This design was run with modified .lib files in place of the original ASAP7 PDK's. Gate delays, capacitances and power were changed (see the excerpt below), so these are not the results of the original ASAP7. The PDK's .lef, .gds and wire RC files are unchanged.

<file path="src/rtl/spwm_gate_controller.sv">
// spwm_gate_controller
//   Sequencer and gate-drive stage for a three-phase sine-triangle PWM
//   inverter. It soft-starts the modulation index, inserts dead time on each
//   complementary gate pair and forces all gates low on a fault.
//
//   Optional build macro: SOFT_STOP_EN
//     defined     : stop in RAMP_UP/RUN ramps the modulation index down to 0
//     not defined : stop in RAMP_UP/RUN drops straight to IDLE
//
// Ports
//   clk, rst                 clock, synchronous active-high reset
//   start, stop              level run/stop requests (stop has priority)
//   fault_in, fault_clr      external fault, fault acknowledge
//   pwm_a/b/c                raw comparator outputs
//   mod_index[7:0]           amplitude scale for the sine generator
//   Va/Van, Vb/Vbn, Vc/Vcn   dead-time-protected gate drives
//   state[2:0]               0 IDLE, 1 RAMP_UP, 2 RUN, 3 RAMP_DOWN, 4 FAULT
//   running, fault_latched   RUN / FAULT indicators
module spwm_gate_controller #(
  parameter int DEAD_CYCLES = 4,
  parameter int RAMP_DIV    = 256,
  parameter int RAMP_STEP   = 1,
  parameter int MI_MAX      = 255
) (
  input  logic       clk,
  input  logic       rst,
  input  logic       start,
  input  logic       stop,
  input  logic       fault_in,
  input  logic       fault_clr,
  input  logic       pwm_a,
  input  logic       pwm_b,
  input  logic       pwm_c,
  output logic [7:0] mod_index,
  output logic       Va,
  output logic       Van,
  output logic       Vb,
  output logic       Vbn,
  output logic       Vc,
  output logic       Vcn,
  output logic [2:0] state,
  output logic       running,
  output logic       fault_latched
);

  localparam int                 PW         = (RAMP_DIV > 1) ? $clog2(RAMP_DIV) : 1;
  localparam logic [PW-1:0]      PRESC_LAST = PW'(RAMP_DIV - 1);
  localparam logic [7:0]         DEAD_LD    = 8'(DEAD_CYCLES);
  localparam logic [7:0]         MI_TOP     = 8'(MI_MAX);
  localparam logic signed [9:0]  STEP_S     = 10'(RAMP_STEP);
  localparam logic signed [9:0]  TOP_S      = 10'(MI_MAX);

  typedef enum logic [2:0] {
    S_IDLE      = 3'd0,
    S_RAMP_UP   = 3'd1,
    S_RUN       = 3'd2,
    S_RAMP_DOWN = 3'd3,
    S_FAULT     = 3'd4
  } state_t;

  state_t          state_q, state_d;
  logic [7:0]      mod_q, mod_d;
  logic [PW-1:0]   presc_q, presc_d;
  logic            running_q, running_d;
  logic            fault_q, fault_d;
  logic [2:0]      raw_q, raw_d;
  logic [2:0][7:0] cnt_q, cnt_d;
  logic [2:0]      hi_q, hi_d;
  logic [2:0]      lo_q, lo_d;
  logic            ramp_wrap;
  logic            en_q, en_d;

  // Saturating modulation-index step up, clamped at MI_MAX.
  function automatic logic [7:0] sat_up(input logic [7:0] v);
    logic signed [9:0] s;
    s = $signed({2'b00, v}) + STEP_S;
    return (s > TOP_S) ? MI_TOP : s[7:0];
  endfunction

`ifdef SOFT_STOP_EN
  // Saturating modulation-index step down, clamped at 0.
  function automatic logic [7:0] sat_down(input logic [7:0] v);
    logic signed [9:0] s;
    s = $signed({2'b00, v}) - STEP_S;
    return (s < 10'sd0) ? 8'd0 : s[7:0];
  endfunction
`endif

  function automatic logic gate_en(input state_t s);
    return (s == S_RAMP_UP) || (s == S_RUN) || (s == S_RAMP_DOWN);
  endfunction

  // Sequencer: fault overrides everything, then stop, then start.
  always_comb begin
    state_d   = state_q;
    mod_d     = mod_q;
    presc_d   = presc_q;
    ramp_wrap = (presc_q == PRESC_LAST);
    if (fault_in) begin
      state_d = S_FAULT;
      mod_d   = 8'd0;
      presc_d = '0;
    end else begin
      case (state_q)
        S_IDLE: begin
          mod_d   = 8'd0;
          presc_d = '0;
          if (start && !stop) state_d = S_RAMP_UP;
        end
        S_RAMP_UP, S_RUN: begin
          if (stop) begin
            presc_d = '0;
`ifdef SOFT_STOP_EN
            state_d = S_RAMP_DOWN;
`else
            state_d = S_IDLE;
            mod_d   = 8'd0;
`endif
          end else if (state_q == S_RUN) begin
            mod_d = MI_TOP;
          end else if (mod_q == MI_TOP) begin
            state_d = S_RUN;
            presc_d = '0;
          end else if (ramp_wrap) begin
            mod_d   = sat_up(mod_q);
            presc_d = '0;
          end else begin
            presc_d = presc_q + PW'(1);
          end
        end
`ifdef SOFT_STOP_EN
        S_RAMP_DOWN: begin
          // A fresh start resumes the ramp from wherever the index is now.
          if (start && !stop) begin
            state_d = S_RAMP_UP;
            presc_d = '0;
          end else if (mod_q == 8'd0) begin
            state_d = S_IDLE;
            presc_d = '0;
          end else if (ramp_wrap) begin
            mod_d   = sat_down(mod_q);
            presc_d = '0;
          end else begin
            presc_d = presc_q + PW'(1);
          end
        end
`endif
        S_FAULT: begin
          mod_d   = 8'd0;
          presc_d = '0;
          if (fault_clr) state_d = S_IDLE;
        end
        default: begin
          state_d = S_IDLE;
          mod_d   = 8'd0;
          presc_d = '0;
        end
      endcase
    end
    running_d = (state_d == S_RUN);
    fault_d   = (state_d == S_FAULT);
  end

  // Dead-time insertion. Gate values are taken from the next-state view so
  // a fault or stop blanks the gates on the same edge that changes state.
  always_comb begin
    raw_d = {pwm_c, pwm_b, pwm_a};
    en_q  = gate_en(state_q);
    en_d  = gate_en(state_d);
    cnt_d = cnt_q;
    hi_d  = 3'b000;
    lo_d  = 3'b000;
    for (int i = 0; i < 3; i++) begin
      if (!en_d) begin
        cnt_d[i] = DEAD_LD;
      end else begin
        // Entering an enabled state counts as an edge: first drive waits.
        if (!en_q || (raw_d[i] != raw_q[i])) begin
          cnt_d[i] = DEAD_LD;
        end else if (cnt_q[i] != 8'd0) begin
          cnt_d[i] = cnt_q[i] - 8'd1;
        end
        if (cnt_d[i] == 8'd0) begin
          hi_d[i] = raw_d[i];
          lo_d[i] = ~raw_d[i];
        end
      end
    end
  end

  always_ff @(posedge clk) begin
    if (rst) begin
      state_q   <= S_IDLE;
      mod_q     <= 8'd0;
      presc_q   <= '0;
      running_q <= 1'b0;
      fault_q   <= 1'b0;
      raw_q     <= 3'b000;
      cnt_q     <= {3{DEAD_LD}};
      hi_q      <= 3'b000;
      lo_q      <= 3'b000;
    end else begin
      state_q   <= state_d;
      mod_q     <= mod_d;
      presc_q   <= presc_d;
      running_q <= running_d;
      fault_q   <= fault_d;
      raw_q     <= raw_d;
      cnt_q     <= cnt_d;
      hi_q      <= hi_d;
      lo_q      <= lo_d;
    end
  end

  assign mod_index     = mod_q;
  assign state         = state_q;
  assign running       = running_q;
  assign fault_latched = fault_q;
  assign Va            = hi_q[0];
  assign Van           = lo_q[0];
  assign Vb            = hi_q[1];
  assign Vbn           = lo_q[1];
  assign Vc            = hi_q[2];
  assign Vcn           = lo_q[2];

endmodule

</file>
<file path="config.mk">
export PLATFORM = asap7
export DESIGN_NAME = spwm_gate_controller
export DESIGN_NICKNAME = d
export VERILOG_FILES = /design/src/rtl/spwm_gate_controller.sv
export SDC_FILE = /design/constraint.sdc
export NUM_CORES = 1
export LEC_CHECK = 0
export ABC_AREA = 1
export BUFFER_PORTS_ARGS = -buffer_cell BUFx2_ASAP7_75t_R
export CAP_MARGIN = 0
export CORE_MARGIN = 1.2
export CORE_UTILIZATION = 60
export CORNER = TC
export CTS_CLUSTER_SIZE = 24
export DETAILED_ROUTE_END_ITERATION = 12
export GPL_TIMING_DRIVEN = 0
export PLACE_DENSITY = 0.94
export SLEW_MARGIN = 20
export SYNTH_ARGS = -nofsm -noshare
export SYNTH_HDL_FRONTEND = slang
export SYNTH_SLANG_ARGS = --single-unit
export TC_NLDM_LIB_FILES = /design/modified/asap7sc7p5t_AO_RVT_TT_nldm_211120.lib /design/modified/asap7sc7p5t_INVBUF_RVT_TT_nldm_220122.lib /design/modified/asap7sc7p5t_OA_RVT_TT_nldm_211120.lib /design/modified/asap7sc7p5t_SIMPLE_RVT_TT_nldm_211120.lib /design/modified/asap7sc7p5t_SEQ_RVT_TT_nldm_220123.lib
export TNS_END_PERCENT = 5
</file>
<file path="constraint.sdc">
# times in ps, capacitances in fF
create_clock -name clk -period 360 [get_ports clk]
set_clock_uncertainty 20 [all_clocks]
set_input_delay 72 -clock clk [delete_from_list [all_inputs] [get_ports clk]]
set_output_delay 72 -clock clk [all_outputs]
set_load 1 [all_outputs]
</file>
<file path="asap7_excerpts/config.mk">
# From asap7/config.mk (excerpt)
# A value set with ?= is a default, which the design's own settings replace.
export DONT_USE_CELLS          = *x1p*_ASAP7* *xp*_ASAP7*
export DONT_USE_CELLS          += SDF* ICG*
export PLACE_DENSITY ?= 0.60
export MIN_ROUTING_LAYER       ?= M2
export MIN_CLK_ROUTING_LAYER   ?= M4
export MAX_ROUTING_LAYER       ?= M7
</file>
<file path="asap7_excerpts/tech.lef">
# From asap7/lef/asap7_tech_1x_201209.lef (excerpt)
LAYER M2
  TYPE ROUTING ;
  DIRECTION HORIZONTAL ;
  WIDTH 0.018 ;
  PITCH 0.045 0.036 ;
END M2
LAYER M3
  TYPE ROUTING ;
  DIRECTION VERTICAL ;
  PITCH 0.036 ;
  WIDTH 0.018 ;
END M3
LAYER M4
  TYPE ROUTING ;
  DIRECTION HORIZONTAL ;
  PITCH 0.048 ;
  WIDTH 0.024 ;
END M4
LAYER M5
  TYPE ROUTING ;
  DIRECTION VERTICAL ;
  PITCH 0.048 ;
  WIDTH 0.024 ;
END M5
LAYER M6
  TYPE ROUTING ;
  DIRECTION HORIZONTAL ;
  PITCH 0.064 ;
  WIDTH 0.032 ;
END M6
LAYER M7
  TYPE ROUTING ;
  DIRECTION VERTICAL ;
  PITCH 0.064 ;
  WIDTH 0.032 ;
  TYPE ROUTING ;
  DIRECTION VERTICAL ;
END M7
# From asap7/lef/asap7sc7p5t_28_R_1x_220121a.lef (excerpt)
SITE asap7sc7p5t
  CLASS CORE ;
  SIZE 0.054 BY 0.270 ;
END asap7sc7p5t
</file>
<file path="asap7_excerpts/setRC.tcl">
# From asap7/setRC.tcl (excerpt)
# kohm/um and fF/um, for estimates until the routed wires are extracted.
set_layer_rc -layer M2 -resistance 4.62311E-02 -capacitance 1.84542E-01
set_layer_rc -layer M3 -resistance 3.63251E-02 -capacitance 1.53955E-01
set_layer_rc -layer M4 -resistance 2.03083E-02 -capacitance 1.89434E-01
set_layer_rc -layer M5 -resistance 1.93005E-02 -capacitance 1.71593E-01
set_layer_rc -layer M6 -resistance 1.18619E-02 -capacitance 1.76146E-01
set_layer_rc -layer M7 -resistance 1.25311E-02 -capacitance 1.47030E-01
set_wire_rc -signal -resistance 3.23151E-02 -capacitance 1.73323E-01
set_wire_rc -clock -resistance 5.13971E-02 -capacitance 1.44549E-01
</file>
<file path="asap7_excerpts/modified/cells.lib">
/* modified .lib (not the original values) */
/* Excerpt of the modified library that the flow read. Cells: for some kinds of gate, the type with
   the most instances after synthesis (run 1). It also covers part of the worst setup path after
   layout (run 1). Delay tables are given for some arcs of that path, cut to the rows and columns
   near its slews and loads. Where several tables fit an arc's edges, the slowest sets its delay;
   tables that set no delay on this path are left out. The other tables are samples, cut to their
   first index points. All files have the units and conditions of the first. Other cells, attributes
   and tables are omitted. */
/* /design/modified/asap7sc7p5t_AO_RVT_TT_nldm_211120.lib (modified) */
library (asap7sc7p5t_AO_RVT_TT_nldm_211120) {
  delay_model : table_lookup;
  capacitive_load_unit (1,ff);
  leakage_power_unit : "1pW";
  time_unit : "1ps";
  voltage_unit : "1V";
  nom_voltage : 0.7;
  lu_table_template (delay_template_7x7_x1) {
    variable_1 : input_net_transition;
    variable_2 : total_output_net_capacitance;
  }
  power_lut_template (power_template_7x7_x1) {
    variable_1 : input_transition_time;
    variable_2 : total_output_net_capacitance;
  }
  cell (AOI21x1_ASAP7_75t_R) {
    area : 0.11664;
    leakage_power () {
      value : 158.699;
    }
    pin (Y) {
      direction : output;
      function : "(!A1 * !B) + (!A2 * !B)";
      timing () {
        related_pin : "B";
        timing_sense : negative_unate;
        timing_type : combinational;
        when : "(A1 * !A2)";
        cell_rise (delay_template_7x7_x1) {
          index_1 ("10, 20, 40");
          index_2 ("0.72, 1.44");
          values ( \
            "13.2821, 16.6112", \
            "16.8151, 20.2531", \
            "21.6621, 26.3203" \
          );
        }
      }
      internal_power () {
        related_pin : "B";
        when : "(!A1 * !A2)";
        rise_power (power_template_7x7_x1) {
          index_1 ("5, 10, 20");
          index_2 ("0.36, 0.72, 1.44");
          values ( \
            "0.144584, 0.146834, 0.149579", \
            "0.14131, 0.144108, 0.146639", \
            "0.14116, 0.141126, 0.142004" \
          );
        }
      }
    }
    pin (A1) {
      direction : input;
      capacitance : 1.1459;
      rise_capacitance : 1.13179;
      fall_capacitance : 1.1459;
    }
    pin (A2) {
      direction : input;
      capacitance : 0.992188;
      rise_capacitance : 0.992188;
      fall_capacitance : 0.991339;
    }
    pin (B) {
      direction : input;
      capacitance : 1.1684;
      rise_capacitance : 1.1684;
      fall_capacitance : 1.16637;
    }
  }
}
/* /design/modified/asap7sc7p5t_INVBUF_RVT_TT_nldm_220122.lib (modified) */
library (asap7sc7p5t_INVBUF_RVT_TT_nldm_211120) {
  lu_table_template (delay_template_7x7_x1) {
    variable_1 : input_net_transition;
    variable_2 : total_output_net_capacitance;
  }
  cell (BUFx2_ASAP7_75t_R) {
    area : 0.0729;
    leakage_power () {
      value : 159.618;
    }
    pin (Y) {
      direction : output;
      function : "A";
      timing () {
        related_pin : "A";
        timing_sense : positive_unate;
        timing_type : combinational;
        cell_rise (delay_template_7x7_x1) {
          index_1 ("5, 10, 20, 40");
          index_2 ("5.76, 11.52");
          values ( \
            "19.9061, 28.5884", \
            "21.2857, 29.9163", \
            "23.6513, 32.2799", \
            "27.8422, 36.5077" \
          );
        }
      }
    }
    pin (A) {
      direction : input;
      capacitance : 0.742648;
      rise_capacitance : 0.742648;
      fall_capacitance : 0.74258;
    }
  }
  cell (INVx1_ASAP7_75t_R) {
    area : 0.04374;
    leakage_power () {
      value : 81.3425;
    }
    pin (Y) {
      direction : output;
      function : "!A";
      timing () {
        related_pin : "A";
        timing_sense : negative_unate;
        timing_type : combinational;
        cell_fall (delay_template_7x7_x1) {
          index_1 ("20, 40, 80");
          index_2 ("2.88, 5.76");
          values ( \
            "16.1935, 24.3734", \
            "21.6332, 30.8431", \
            "29.213, 41.4854" \
          );
        }
      }
    }
    pin (A) {
      direction : input;
      capacitance : 0.917493;
      rise_capacitance : 0.917493;
      fall_capacitance : 0.917078;
    }
  }
}
/* /design/modified/asap7sc7p5t_OA_RVT_TT_nldm_211120.lib (modified) */
library (asap7sc7p5t_OA_RVT_TT_nldm_211120) {
  lu_table_template (delay_template_7x7_x1) {
    variable_1 : input_net_transition;
    variable_2 : total_output_net_capacitance;
  }
  cell (OAI21x1_ASAP7_75t_R) {
    area : 0.11664;
    leakage_power () {
      value : 217.132;
    }
    pin (Y) {
      direction : output;
      function : "(!A1 * !A2) + (!B)";
      timing () {
        related_pin : "A2";
        timing_sense : negative_unate;
        timing_type : combinational;
        cell_fall (delay_template_7x7_x1) {
          index_1 ("40, 80");
          index_2 ("0.72, 1.44");
          values ( \
            "16.7339, 20.1537", \
            "21.3043, 25.881" \
          );
        }
      }
    }
    pin (A1) {
      direction : input;
      capacitance : 1.33488;
      rise_capacitance : 1.33488;
      fall_capacitance : 1.31646;
    }
    pin (A2) {
      direction : input;
      capacitance : 1.143;
      rise_capacitance : 1.143;
      fall_capacitance : 1.14291;
    }
    pin (B) {
      direction : input;
      capacitance : 1.50083;
      rise_capacitance : 1.49826;
      fall_capacitance : 1.50083;
    }
  }
}
/* /design/modified/asap7sc7p5t_SIMPLE_RVT_TT_nldm_211120.lib (modified) */
library (asap7sc7p5t_SIMPLE_RVT_TT_nldm_211120) {
  lu_table_template (delay_template_7x7_x1) {
    variable_1 : input_net_transition;
    variable_2 : total_output_net_capacitance;
  }
  power_lut_template (power_template_7x7_x1) {
    variable_1 : input_transition_time;
    variable_2 : total_output_net_capacitance;
  }
  cell (AND3x1_ASAP7_75t_R) {
    area : 0.08748;
    leakage_power () {
      value : 124.942;
    }
    pin (Y) {
      direction : output;
      function : "(A * B * C)";
      timing () {
        related_pin : "A";
        timing_sense : positive_unate;
        timing_type : combinational;
        cell_rise (delay_template_7x7_x1) {
          index_1 ("5, 10");
          index_2 ("0.72, 1.44");
          values ( \
            "24.0935, 28.2542", \
            "25.5189, 29.7316" \
          );
        }
      }
    }
    pin (A) {
      direction : input;
      capacitance : 0.619243;
      rise_capacitance : 0.618557;
      fall_capacitance : 0.619243;
    }
    pin (B) {
      direction : input;
      capacitance : 0.580666;
      rise_capacitance : 0.580666;
      fall_capacitance : 0.568156;
    }
    pin (C) {
      direction : input;
      capacitance : 0.579904;
      rise_capacitance : 0.579904;
      fall_capacitance : 0.566241;
    }
  }
  cell (NAND2x1_ASAP7_75t_R) {
    area : 0.08748;
    leakage_power () {
      value : 88.4984;
    }
    pin (Y) {
      direction : output;
      function : "(!A) + (!B)";
    }
    pin (A) {
      direction : input;
      capacitance : 1.39616;
      rise_capacitance : 1.39616;
      fall_capacitance : 1.3451;
    }
    pin (B) {
      direction : input;
      capacitance : 1.39637;
      rise_capacitance : 1.39427;
      fall_capacitance : 1.39637;
    }
  }
  cell (NAND2x2_ASAP7_75t_R) {
    area : 0.1458;
    pin (Y) {
      direction : output;
      function : "(!A) + (!B)";
      timing () {
        related_pin : "A";
        timing_sense : negative_unate;
        timing_type : combinational;
        cell_rise (delay_template_7x7_x1) {
          index_1 ("10, 20, 40");
          index_2 ("5.76, 11.52");
          values ( \
            "24.2324, 37.5535", \
            "28.4616, 41.8151", \
            "37.2199, 50.7138" \
          );
        }
      }
    }
    pin (A) {
      direction : input;
      capacitance : 2.71009;
      rise_capacitance : 2.71009;
      fall_capacitance : 2.60503;
    }
    pin (B) {
      direction : input;
      capacitance : 2.87572;
      rise_capacitance : 2.87378;
      fall_capacitance : 2.87572;
    }
  }
  cell (NOR2x1_ASAP7_75t_R) {
    area : 0.08748;
    leakage_power () {
      value : 75.4978;
    }
    pin (Y) {
      direction : output;
      function : "(!A * !B)";
      timing () {
        related_pin : "B";
        timing_sense : negative_unate;
        timing_type : combinational;
        cell_rise (delay_template_7x7_x1) {
          index_1 ("20, 40, 80");
          index_2 ("1.44, 2.88");
          values ( \
            "15.3504, 20.9743", \
            "19.8015, 27.0248", \
            "25.5673, 35.2118" \
          );
        }
      }
    }
    pin (A) {
      direction : input;
      capacitance : 1.29175;
      rise_capacitance : 1.24323;
      fall_capacitance : 1.29175;
    }
    pin (B) {
      direction : input;
      capacitance : 1.31216;
      rise_capacitance : 1.31216;
      fall_capacitance : 1.30898;
    }
  }
  cell (OR4x2_ASAP7_75t_R) {
    area : 0.11664;
    leakage_power () {
      value : 263.901;
    }
    pin (Y) {
      direction : output;
      function : "(A) + (B) + (C) + (D)";
      timing () {
        related_pin : "C";
        timing_sense : positive_unate;
        timing_type : combinational;
        cell_fall (delay_template_7x7_x1) {
          index_1 ("40, 80");
          index_2 ("5.76, 11.52, 23.04");
          values ( \
            "65.0786, 77.3273, 98.4039", \
            "72.4808, 84.8236, 105.99" \
          );
        }
      }
    }
    pin (A) {
      direction : input;
      capacitance : 0.80224;
      rise_capacitance : 0.80224;
      fall_capacitance : 0.80087;
    }
    pin (B) {
      direction : input;
      capacitance : 0.744629;
      rise_capacitance : 0.728808;
      fall_capacitance : 0.744629;
    }
    pin (C) {
      direction : input;
      capacitance : 0.740237;
      rise_capacitance : 0.724876;
      fall_capacitance : 0.740237;
    }
    pin (D) {
      direction : input;
      capacitance : 0.763746;
      rise_capacitance : 0.747137;
      fall_capacitance : 0.763746;
    }
  }
  cell (XOR2x2_ASAP7_75t_R) {
    area : 0.16038;
    leakage_power () {
      value : 356.55;
    }
    pin (Y) {
      direction : output;
      function : "(A * !B) + (!A * B)";
      timing () {
        related_pin : "A";
        timing_sense : positive_unate;
        timing_type : combinational;
        when : "!B";
        cell_rise (delay_template_7x7_x1) {
          index_1 ("5, 10, 20");
          index_2 ("1.44, 2.88, 5.76");
          values ( \
            "23.7412, 27.7677, 34.6683", \
            "24.9845, 29.0082, 35.9087", \
            "27.2898, 31.2947, 38.1711" \
          );
        }
      }
      internal_power () {
        related_pin : "B";
        when : "!A";
        rise_power (power_template_7x7_x1) {
          index_1 ("5, 10, 20");
          index_2 ("1.44, 2.88, 5.76");
          values ( \
            "0.102991, 0.106212, 0.110329", \
            "0.101533, 0.104932, 0.109106", \
            "0.100083, 0.10311, 0.105534" \
          );
        }
      }
    }
    pin (A) {
      direction : input;
      capacitance : 1.12342;
      rise_capacitance : 1.02376;
      fall_capacitance : 1.12342;
    }
    pin (B) {
      direction : input;
      capacitance : 1.18588;
      rise_capacitance : 1.18588;
      fall_capacitance : 1.17649;
    }
  }
}
/* /design/modified/asap7sc7p5t_SEQ_RVT_TT_nldm_220123.lib (modified) */
library (asap7sc7p5t_SEQ_RVT_TT_nldm_220123) {
  lu_table_template (delay_template_7x7) {
    variable_1 : input_net_transition;
    variable_2 : total_output_net_capacitance;
  }
  power_lut_template (passive_power_template_7x1) {
    variable_1 : input_transition_time;
  }
  cell (DFFHQNx1_ASAP7_75t_R) {
    area : 0.2916;
    leakage_power () {
      value : 353.795;
    }
    pin (QN) {
      direction : output;
      function : "IQN";
      timing () {
        related_pin : "CLK";
        timing_sense : non_unate;
        timing_type : rising_edge;
        cell_fall (delay_template_7x7) {
          index_1 ("20, 40, 80");
          index_2 ("2.88, 5.76, 11.52");
          values ( \
            "59.4775, 71.0372, 90.2266", \
            "64.7114, 76.273, 95.4766", \
            "71.9106, 83.4793, 102.675" \
          );
        }
      }
    }
    pin (CLK) {
      direction : input;
      capacitance : 0.688367;
      rise_capacitance : 0.687977;
      fall_capacitance : 0.688367;
      internal_power () {
        when : "(!D * !QN)";
        fall_power (passive_power_template_7x1) {
          index_1 ("5, 10");
          values ( \
            "0.355779, 0.353651" \
          );
        }
      }
    }
    pin (D) {
      direction : input;
      capacitance : 0.810292;
      rise_capacitance : 0.810292;
      fall_capacitance : 0.805774;
    }
    ff (IQN,IQNN) {
      clocked_on : "CLK";
      next_state : "!D";
    }
  }
}
</file>
The following results are with the modified .lib, not the original.
; ---- Use of the excerpt's cells after synthesis (run 1)
[synth_cells_by_type]
columns = cell_type, count, area_um2
row1 = DFFHQNx1, 52, 15.163
row2 = INVx1, 47, 2.056
row3 = NOR2x1, 27, 2.362
row4 = AOI21x1, 23, 2.683
row5 = AND3x1, 20, 1.750
row6 = XOR2x2, 18, 2.887
row7 = OAI21x1, 18, 2.100
row8 = NAND2x1, 15, 1.312
row9 = BUFx2, 7, 0.510
row10 = NAND2x2, 3, 0.437
row11 = OR4x2, 1, 0.117
row12 = other types (27), 87, 11.154
row13 = all cells, 318, 42.530

; ---- Cell delays on the worst setup path of the routed design (run 1)
; With extracted wires. A load is pins plus wire; the timer also models wire resistance, so a delay can differ from the table's value at that load.
[layout_launch]
path_type = register to register
launch_clock_arrival_ps = 47.6
[layout_path_arcs]
columns = cell_type, arc, edge_in_out, input_wire_delay_ps, in_slew_ps, fanout, load_cap_fF, arc_delay_ps, out_arrival_ps
row1 = DFFHQNx1, CLK->QN, rise->fall, 0.0, 41.7, 5, 5.69, 76.1, 123.7
row2 = OR4x2, C->Y, fall->fall, 0.3, 50.4, 3, 5.93, 67.1, 191.1
row3 = NOR2x1, B->Y, fall->rise, 0.7, 34.9, 2, 1.77, 20.1, 212.0
row4 = AO21x1, A1->Y, rise->rise, 0.2, 25.3, 1, 0.76, 23.8, 236.0
row5 = BUFx2, A->Y, rise->rise, 0.0, 13.1, 6, 5.84, 21.8, 257.8
row6 = INVx1, A->Y, rise->fall, 0.5, 22.9, 4, 5.38, 23.9, 282.3
row7 = NAND2x2, A->Y, fall->rise, 0.6, 36.8, 5, 7.06, 38.4, 321.3
row8 = OAI21x1, A2->Y, rise->fall, 1.0, 49.3, 1, 1.24, 20.5, 342.8
row9 = AOI21x1, B->Y, fall->rise, 0.1, 26.0, 1, 0.91, 19.2, 362.1
[layout_path_end]
arrival_ps = 362.2
t_required_ps = 373.5
slack_ps = 11.3

The following results are with the modified .lib, not the original.
==> results of run 1 <==
## cell families (layout without fill, tap and decap cells)
logic type,after synthesis,in the layout,synth area share (%)
xor+xnor,21,21,7.95
buf+inv,64,99,8.57
simple gates,116,116,30.6
compound gates,65,65,17.2
flops,52,52,35.7
## routing by layer
metal	wire (µm)	vias up	GRT usage (%)	share of wire, %
M3	319	115	14.8	51
M5	14	0	1.43	2.2
M2	242	1362	15.6	38
M4	53	20	2.02	8.4
M1	-	1074	-	-
M6	0	0	0	0
M7	0	-	0	0
## stage by stage
| stage | instances | cell area [µm²] | setup TNS (ps) |
|---|---|---|---|
| 6_report | 413 | 46.9 | 0 |
| 5_1_grt | 413 | 46.9 | 0 |
| 4_1_cts | 413 | 46.9 | 0 |
| 3_5_place_dp | 405 | 46.2 | -141 |
| 3_3_place_gp | 405 | 46.2 | -78.0 |
| 2_1_floorplan | 318 | 42.5 | 0 |
## path summary, 6_finish.rpt
kind / end / startpoint / slack [ps]
worst max-delay path: mod_index[3]$_SDFFE_PP0P_ / mod_index[5]$_SDFFE_PP0P_ / 11
worst min-delay path: raw_q[0]$_SDFF_PP0_ / rst / 14
worst max register to register: mod_index[3]$_SDFFE_PP0P_ / mod_index[5]$_SDFFE_PP0P_ / 11
worst min register to register: mod_index[4]$_SDFFE_PP0P_ / mod_index[4]$_SDFFE_PP0P_ / 38
## flip-flops by register name, indices dropped and copies added (netlist names)
signal / cells
cnt_q: 24
mod_index: 8
presc_q: 8
hi_q: 3
lo_q: 3
raw_q: 3
state: 2
running: 1
## worst register-to-register path: stages, from the launching register on
cell and delay (ps):
DFFHQNx1 76, OR4x2 67, NOR2x1 21, AO21x1 24, BUFx2 22, INVx1 24, NAND2x2 39, OAI21x1 21
AOI21x1 19
## cell type report
class	instances	area [µm²]	share of cell area, %
clock buffers	6	0.437	0.933
well taps	60	1.75	3.73
plain buffers	10	1.01	2.14
multi-input cells	202	23.7	50.6
clock inverters	1	0.0583	0.124
flip-flops and latches	52	15.2	32.4
inverters	54	2.64	5.63
repair buffers	28	2.11	4.51
## power breakdown
part	leakage [nW]	switching (mW)	internal, mW	total (mW)
logic	42.3	0.00932	0.00403	0.0134
clock network	0.560	0.0681	0.0140	0.0821
registers	17.6	0.000888	0.105	0.106
## synth_stat cells
library cell and number:
OR2x2 1, INVx3 2, OR3x1 1, INVx4 2
BUFx2 7, AND3x2 5, OA21x2 6, INVx8 1
AO21x1 12, AOI21x1 23, OA22x2 1, OR4x2 1
AND4x2 4, XOR2x2 18, XNOR2x1 1, BUFx3 1
NOR2x1 27, NOR3x1 3, OA211x2 2, NAND2x1 15
AOI211x1 2, BUFx12f 1, NOR2x2 7, OAI21x1 18
XNOR2x2 2, AOI22x1 1, NAND3x1 1, NAND3x2 1
INVx1 47, AND3x1 20, AND2x2 17, AND3x4 1
BUFx6f 1, DFFHQNx1 52, INVx2 2, NAND2x2 3
AND4x1 2, NOR3x2 7
## what timing repair did
| item | 4_1_cts | 5_1_grt |
|---|---|---|
| endpoints found under the hold margin | 0 | 0 |
| resized for setup | 0 | 1 |
| setup buffers | 1 | 0 |
| endpoints found under the setup margin | 21 | 2 |
| pin swaps | 1 | 0 |
==> metrics.md, run 1 <==
| Metric | Value |
|---|---|
| First drt pass iteration count | `3` |
| Die width | `10.8 µm` |
| CTS Buf Count | `5` |
| Final worst slack | `11.3 ps` |
| Worst hold slack | `14.4 ps` |
| Clock transition at path regs | `44 ps` |
| Antenna viol nets, final | `0` |
| CORE AREA | `~68 µm²` |
| Synthesized flop and latch total | `52` |
| Cell area after synthesis | `42.5 µm²` |
| Pwr Total | `0.202 mW` |
| Ports | `28` |
| Syn. warnings | `1` |
| CTS Hold Buffers Added | `0` |
| Largest net degree at the start of global routing | `15` |
| Gate Count Post-Synth | `~320` |
| Worst-Margin Slew | `approximately 120 ps` |
| Worst Setup End Kind | `register` |
| Post-synth top area share | `35.7%` |
| CP Data Required Time | `about 370 ps` |
| RD Place Congestion | `0.563` |
| Final net count | `362` |
| CTS root buf | `BUFx2` |
| Per-cell routed wire length | `1.52 µm` |
| DR DRC count | `0` |
| Top cell type by total area after synthesis | `DFFHQNx1` |
| Max_cap viols | `0` |
| CP Cell Sequence | `OR4x2, NOR2x1, AO21x1, BUFx2, INVx1, NAND2x2, OAI21x1, AOI21x1` |
| Peak VDD IR | `between 1.5 and 2 mV` |
| Initial DRC Count | `82` |
| WL final | `629 µm` |
| First-pass GRT wire length | `1.06 mm` |
| DR vias | `2571` |
| Crit path max-delay cell type | `DFFHQNx1` |
| Area contributors post-synth | `DFFHQNx1 36%, XOR2x2 6.8%, AOI21x1 6.3%` |
| Final critical-path share of the clock period | `96.9%` |
| Die Y | `10.8 µm` |
| Ratio of cells with drive above 1 in the final layout | `~37%` |
| Fin. Hold Viols | `0` |
| CP Depth | `8` |
| Initial core utilization | `62.7%` |
| Arr. time, crit path | `362 ps` |
| Status | `completed` |
| Die area | `117 µm²` |
| Synthesized area per cell | `roughly 0.13 µm²` |
| Fill cells | `328` |
| # diodes | `0` |
| Commonest non-fill, non-tap cell in the layout | `DFFHQNx1` |
| Dpl hpwl | `508 µm` |
| FMAX | `2.87 GHz` |
| RSZ-0062 raised after global routing | `false` |
| Worst setup path class | `register to register` |
| Num rows | `30` |
| CTS tree | `built` |
| Reg2reg path depth | `8` |
| Rel. slew slack | `61.1%` |
| Util after Layout | `69.2%` |
| Startpoint types | `register` |
| Routed vias/inst | `6.23` |
| Leak | `approximately 60 nW` |
| Buf/Inv on CP | `2` |
| CTS Sinks | `52` |
| Mapped Nets | `327` |
| IO Port Bufs | `27` |
| H-tree depth | `2` |
| Post-synthesis cell type count | `38` |
| Clk Latency, worst-skew pair | `about 50 ps` |
| Worst min-delay path class | `primary input to register` |
| Power Density | `approximately 4300 mW/mm²` |
| Pre-CTS WS | `-12.5 ps` |
| Critical-path maximum fanout | `6` |
| Post-layout min period | `349 ps` |
| Hold Path Cell Cnt | `2` |
| Count of pins over their slew limit | `0` |
| CP max stage delay | `76 ps` |
| CP delay by family, top | `simple AND/OR/NAND/NOR gates` |
| Area growth from synthesis to layout | `10.3%` |
| Most frequent cells in the layout | `51 x DFFHQNx1, 47 x INVx1, 40 x BUFx2` |
| Vias in the first global route | `about 2500` |
| Max Root-Sink Buffers | `2` |
| Total GRT Usage | `7.04%` |
| Grt ovf | `0` |
| Seq/Total Area, Yosys | `35.7%` |
| Endpoints failing setup | `0` |
(Power assumes the default switching activity.)
==> run 2: changes to the inputs <==
--- a/config.mk
+++ b/config.mk
@@ -9,13 +9,12 @@
 export BUFFER_PORTS_ARGS = -buffer_cell BUFx2_ASAP7_75t_R
 export CAP_MARGIN = 0
 export CORE_MARGIN = 1.2
-export CORE_UTILIZATION = 60
+export CORE_UTILIZATION = 54
 export CORNER = TC
 export CTS_CLUSTER_SIZE = 24
 export DETAILED_ROUTE_END_ITERATION = 12
 export GPL_TIMING_DRIVEN = 0
-export PLACE_DENSITY = 0.94
-export SLEW_MARGIN = 20
+export PLACE_DENSITY = 0.9
 export SYNTH_ARGS = -nofsm -noshare
 export SYNTH_HDL_FRONTEND = slang
 export SYNTH_SLANG_ARGS = --single-unit
==> constraint.sdc (replaced) <==
# times in ps, capacitances in fF
create_clock -name clk -period 315 [get_ports clk]
set_clock_uncertainty 20 [all_clocks]
set_input_delay 63 -clock clk [delete_from_list [all_inputs] [get_ports clk]]
set_output_delay 63 -clock clk [all_outputs]
set_load 1 [all_outputs]
The following results are with the modified .lib, not the original.
==> run 2 against run 1 <==
- the flow now finishes with violations (setup timing)
- die area is 8.6% higher
- sequential share of layout area is 1.1 points lower
- power is 22% higher
- fmax grew 7.5%
- utilization decreased by 4.9 points
- global-route usage decreased by 0.61 points
- wire length down 1.4%
- final cell count up 3.1%
- cell area rose by 4.3%
- critical path type unchanged
- critical endpoint is now mod_index[4]$_SDFFE_PP0P_
- largest power group unchanged
==> metrics.md, run 2 (synthesis gave the netlist of run 1 again) <==
| Metric | Value |
|---|---|
| # diodes | `0 (unchanged)` |
| CTS Sinks | `52 (unchanged)` |
| Startpoint types | `register` |
| Clock transition at path regs | `52 ps (+8 ps)` |
| Die area | `127 µm² (+8.6%)` |
| Arr. time, crit path | `339 ps (-23 ps)` |
| Num rows | `32 (+6.7%)` |
| Final net count | `370 (+2.2%)` |
| Power Density | `5050 mW/mm² (+17%)` |
| Reg2reg path depth | `8 (unchanged)` |
| RD Place Congestion | `0.550 (-2.4%)` |
| Final worst slack | `-9.46 ps (-20.8 ps)` |
| Worst reg2reg path endpoint | `mod_index[4]$_SDFFE_PP0P_` |
| Endpoints failing setup | `12 (+12)` |
| RSZ-0062 raised after global routing | `true` |
| Peak VDD IR | `2.98 mV (+77%)` |
| M2 Wirelength | `240 µm (-0.83%)` |
| Highest metal used | `M5` |
| Most frequent cells in the layout | `44 x INVx1, 44 x DFFHQNx1, 38 x BUFx2` |
| Most flop-heavy register | `cnt_q` |
| Pwr Total | `0.247 mW (+22%)` |
| WL final | `620 µm (-1.4%)` |
| FMAX | `3.08 GHz (+7.5%)` |
| CORE AREA | `76.0 µm² (+12%)` |
| Worst-Margin Slew | `77.3 ps (-47.1 ps)` |
| Vias in the first global route | `2490 (+0.97%)` |
| Largest net degree at the start of global routing | `18 (+3)` |
| Grt ovf | `0 (unchanged)` |
| Setup TNS | `-57.4 ps (-57.4 ps)` |
| Worst min-delay path class | `primary input to register` |
| Max Root-Sink Buffers | `2 (unchanged)` |
| M3 WL | `317 µm (-0.63%)` |
| Hold path startpoint | `pwm_b` |
| Status | `complete, but fails checks` |
| Util after Layout | `64.3% (-4.9 points)` |
| DR DRC count | `0 (unchanged)` |
| First-pass GRT wire length | `1.07 mm (about the same)` |
| Post-layout min period | `324 ps (-24.2 ps)` |
| Worst Setup End Kind | `register` |
| IO Port Bufs | `27 (unchanged)` |
| Initial DRC Count | `46 (-44%)` |
| CTS tree | `built` |
| Fin. Hold Viols | `0 (unchanged)` |
| Area growth from synthesis to layout | `15.0%` |
| Per-cell routed wire length | `1.46 µm (-4.4%)` |
| DR vias | `2602 (+1.2%)` |
| Initial core utilization | `55.9% (-6.8 points)` |
| First drt pass iteration count | `4 (+1)` |
| H-tree depth | `2 (unchanged)` |
| Failing checks | `setup timing` |
| Hold Path Cell Cnt | `2 (unchanged)` |
| Reg2reg setup slack | `-9 ps (-21 ps)` |
| Final critical-path share of the clock period | `103% (+6.1 points)` |
| Rel. slew slack | `75.8% (+15 points)` |
| Count of pins over their slew limit | `0 (unchanged)` |
| Die Y | `11.3 µm (+4.2%)` |
| Clk Latency, worst-skew pair | `53 ps (+4 ps)` |
| Ports | `28 (unchanged)` |
| Max reg flops | `24 (unchanged)` |
| Routed wl M4 | `41 µm (-23%)` |
| CTS Buf Count | `5 (unchanged)` |
| Worst setup path class | `register to register` |
| RR Startpoint | `mod_index[6]$_SDFFE_PP0P_` |
| Hold EP | `hi_q[1]$_SDFF_PP0_` |
| Fill cells | `331 (+0.91%)` |
| Leak | `66.0 nW (+9.2%)` |
| Dpl hpwl | `489 µm (-3.7%)` |
| CP Data Required Time | `330 ps (-43 ps)` |
| Routed vias/inst | `6.11 (-1.9%)` |
| Die width | `11.3 µm (+4.2%)` |
| Ratio of cells with drive above 1 in the final layout | `42.5% (+6.0 points)` |
| CTS root buf | `BUFx2` |
| Critical-path maximum fanout | `6 (unchanged)` |
| Antenna viol nets, final | `0 (unchanged)` |
| Max_cap viols | `0 (unchanged)` |
| Total GRT Usage | `6.43% (-0.61 points)` |
run 2: critical path: stages (launching register included):
cell,delay [ps]
DFFHQNx1,74
OR4x2,66
NOR2x1,19
AO21x1,24
BUFx3,21
INVx3,13
NAND2x2,27
OAI21x1,20
AOI21x1,19
run 2: how the worst max path moves through the flow:
stage | from | to | depth (start not counted) | slack [ps]
finish | mod_index[6]$_SDFFE_PP0P_ | mod_index[4]$_SDFFE_PP0P_ | 8 | -9
global route | mod_index[6]$_SDFFE_PP0P_ | mod_index[4]$_SDFFE_PP0P_ | 8 | -16
CTS | presc_q[1]$_SDFFE_PP0N_ | mod_index[2]$_SDFFE_PP0P_ | 7 | -10
detailed placement | mod_index[0]$_SDFFE_PP0P_ | cnt_q[22]$_SDFF_PP0_ | 9 | -46
global placement | mod_index[0]$_SDFFE_PP0P_ | cnt_q[21]$_SDFF_PP0_ | 9 | -42
floorplan | mod_index[0]$_SDFFE_PP0P_ | cnt_q[4]$_SDFF_PP0_ | 9 | -18
run 2: timing repair:
item / in CTS / in global routing
pin swaps: 7 / 8
hold buffers: 0 / 2
hold endpoints to repair: 0 / 2
setup buffers: 5 / 2
resized for setup: 16 / 8
setup endpoints to repair: 38 / 37
run 2: metal layers:
layer	track usage, %	up-vias
M7	0	-
M6	0	0
M5	1.83	0
M4	1.80	24
M3	13.5	93
M2	13.9	1395
M1	-	1090
run 2: where the power goes:
part           internal [mW]  switching (mW)  total, mW
Sequential             0.120         0.00122      0.122
Clock                 0.0167          0.0918      0.109
Combinational        0.00548          0.0113     0.0168
run 2: per-stage QoR:
step                      hold slack (ps)  instances  instance area [µm²]  worst slack, ps
after floorplan                      36.6        318                 42.6            -18.5
after global placement               39.5        409                 46.4            -42.1
after detailed placement             40.1        409                 46.4            -46.0
after CTS                           0.202        422                 48.2            -9.98
after global routing                 1.66        426                 48.9            -16.3
final                                4.48        426                 48.9            -9.46
run 2: area by class of cell:
| type | instances | area (µm²) | share of cell area (%) |
|---|---|---|---|
| buffer | 10 | 1.22 | 2.50 |
| clock buffer | 5 | 0.365 | 0.745 |
| clock inverter | 3 | 0.277 | 0.566 |
| inverter | 54 | 2.71 | 5.55 |
| multi-input combinational | 202 | 24.2 | 49.5 |
| sequential | 52 | 15.3 | 31.2 |
| tap | 64 | 1.87 | 3.82 |
| timing repair buffer | 36 | 2.96 | 6.05 |
==> run 3: changes to the inputs <==
--- a/config.mk
+++ b/config.mk
@@ -15,6 +15,7 @@
 export DETAILED_ROUTE_END_ITERATION = 12
 export GPL_TIMING_DRIVEN = 0
 export PLACE_DENSITY = 0.9
+export REMOVE_ABC_BUFFERS = 1
 export SYNTH_ARGS = -nofsm -noshare
 export SYNTH_HDL_FRONTEND = slang
 export SYNTH_SLANG_ARGS = --single-unit
The following results are with the modified .lib, not the original.
==> run 3 against run 2 <==
- the run now ends clean
- critical path depth decreased by 2
- non-clock buffer count increased by 19
- global-route usage increased by 0.43 points
- combinational power increased by 5%
- first-iteration DRC count increased by 20%
- register-to-register slack improved by 10 ps
==> metrics.md, run 3 (synthesis gave the netlist of run 1 again) <==
| Metric | Value |
|---|---|
| First-pass GRT wire length | `1.15 mm (+7.6%)` |
| Arr. time, crit path | `329 ps (-11 ps)` |
| Endpoints failing setup | `0 (-12)` |
| Initial DRC Count | `55 (+20%)` |
| Num rows | `32 (unchanged)` |
| Worst-Margin Slew | `70.5 ps (-6.82 ps)` |
| First drt pass iteration count | `4 (unchanged)` |
| Commonest non-fill, non-tap cell in the layout | `DFFHQNx1` |
| Initial core utilization | `55.9% (unchanged)` |
| # diodes | `0 (unchanged)` |
| Die width | `11.3 µm (unchanged)` |
| Count of pins over their slew limit | `0 (unchanged)` |
| Dpl hpwl | `469 µm (-4.2%)` |
| Final net count | `389 (+5.1%)` |
| Antenna viol nets, final | `0 (unchanged)` |
| Ratio of cells with drive above 1 in the final layout | `45.9% (+3.4 points)` |
| Pwr Total | `0.233 mW (-5.7%)` |
| Power Density | `4650 mW/mm² (-7.9%)` |
| IO Port Bufs | `27 (unchanged)` |
| Final worst slack | `0.517 ps (+9.98 ps)` |
| Final critical-path share of the clock period | `99.8% (-3.2 points)` |
| Largest net degree at the start of global routing | `19 (+1)` |
| Die Y | `11.3 µm (unchanged)` |
| Reg2reg path depth | `6 (-2)` |
| CTS tree | `built` |
| Max Root-Sink Buffers | `2 (unchanged)` |
| CTS root buf | `BUFx2` |
| RD Place Congestion | `0.545 (-0.75%)` |
| Grt ovf | `0 (unchanged)` |
| Most frequent cells in the layout | `45 x DFFHQNx1, 44 x INVx1, 32 x BUFx2, 32 x BUFx3, 26 x NOR2x1` |
| Util after Layout | `65.9% (+1.6 points)` |
| DR vias | `2749 (+5.6%)` |
| Worst min-delay path class | `primary input to register` |
| Ports | `28 (unchanged)` |
| WL final | `698 µm (+13%)` |
| Fill cells | `335 (+1.2%)` |
| Routed vias/inst | `6.21 (+1.6%)` |
| Rel. slew slack | `78.0% (+2.1 points)` |
| Startpoint types | `register` |
| CP Data Required Time | `329 ps (about the same)` |
| Critical-path maximum fanout | `6 (unchanged)` |
| CTS Sinks | `52 (unchanged)` |
| CORE AREA | `76.0 µm² (unchanged)` |
| Most flop-heavy register | `cnt_q` |
| DR DRC count | `0 (unchanged)` |
| CTS Buf Count | `5 (unchanged)` |
| Status | `completed` |
| Die area | `127 µm² (unchanged)` |
| Per-cell routed wire length | `1.58 µm (+8.3%)` |
| Leak | `69.2 nW (+4.8%)` |
| CTS Hold Buffers Added | `0 (unchanged)` |
| Max_cap viols | `0 (unchanged)` |
| Pre-CTS WS | `-191 ps (-145 ps)` |
| Clock transition at path regs | `48 ps (-3 ps)` |
| Worst hold slack | `4.80 ps (+0.315 ps)` |
| Peak VDD IR | `1.76 mV (-41%)` |
| H-tree depth | `2 (unchanged)` |
| Worst Setup End Kind | `register` |
| Total GRT Usage | `6.86% (+0.43 points)` |
| RSZ-0062 raised after global routing | `true` |
| Post-layout min period | `314 ps (-9.98 ps)` |
| Vias in the first global route | `2654 (+6.6%)` |
| Worst setup path class | `register to register` |
| Fin. Hold Viols | `0 (unchanged)` |
| Hold Path Cell Cnt | `2 (unchanged)` |
| Area growth from synthesis to layout | `17.8%` |
| Max reg flops | `24 (unchanged)` |
| FMAX | `3.18 GHz (+3.2%)` |
| Clk Latency, worst-skew pair | `52 ps (about the same)` |
==> run 3: cell count changes in the layout (fill, tap and decap cells not counted), sizes merged <==
cell,delta
INV,-2
BUF,+19
==> run 3: final cells by class <==
type	count	area, µm²	area share [%]
tap	64	1.87	3.73
sequential	52	15.3	30.5
multi-input combinational	202	24.2	48.3
inverter	54	2.68	5.36
timing repair buffer	65	5.67	11.3
clock buffer	5	0.365	0.728
clock inverter	1	0.0729	0.146
==> run 3: through the flow <==
stage	cells	cell area [µm²]	setup TNS, ps
after global routing	443	50.1	-10.4
after floorplan	308	41.5	-3856
after CTS	430	48.6	-4.00
final	443	50.1	0
after global placement	399	45.4	-5347
after detailed placement	399	45.4	-5467
==> run 3: per-layer routing <==
layer | vias up | wire length [µm] | part of all wire [%] | GRT usage [%]
M1 | 1125 | - | - | -
M2 | 1463 | 245 | 35 | 14.4
M3 | 131 | 377 | 54 | 14.9
M4 | 30 | 48 | 6.9 | 1.38
M5 | 0 | 27 | 3.9 | 2.36
M6 | 0 | 0 | 0 | 0
M7 | - | 0 | 0 | 0
==> run 3: final timing paths <==
| check | from | endpoint | slack [ps] |
|---|---|---|---|
| setup / recovery | presc_q[0]$_SDFFE_PP0N_ | mod_index[0]$_SDFFE_PP0P_ | 0.5 |
| hold / removal | rst | raw_q[0]$_SDFF_PP0_ | 5 |
| setup reg to reg | presc_q[0]$_SDFFE_PP0N_ | mod_index[0]$_SDFFE_PP0P_ | 0.5 |
| hold reg to reg | cnt_q[16]$_SDFF_PP0_ | cnt_q[16]$_SDFF_PP0_ | 45 |
==> run 3: report_power, final <==
part	total, mW	internal, mW	leakage (nW)	switching [mW]
logic	0.0177	0.00606	50.6	0.0116
clock network	0.0938	0.0140	0.521	0.0799
registers	0.121	0.120	18.1	0.000957
total	0.233	0.140	69.2	0.0924
==> run 3: critical path, stage by stage (launching register included) <==
cell and delay [ps]:
DFFHQNx1 65, NOR2x1 27, AND4x2 54, AND4x2 58, AND3x1 40, NOR2x1 15, AOI21x1 17
==> run 3: repair_timing <==
action,4_1_cts,5_1_grt
hold endpoints to repair,0,0
setup endpoints to repair,47,21
setup buffers,25,13
gates resized for setup,18,5
pin swaps,9,15
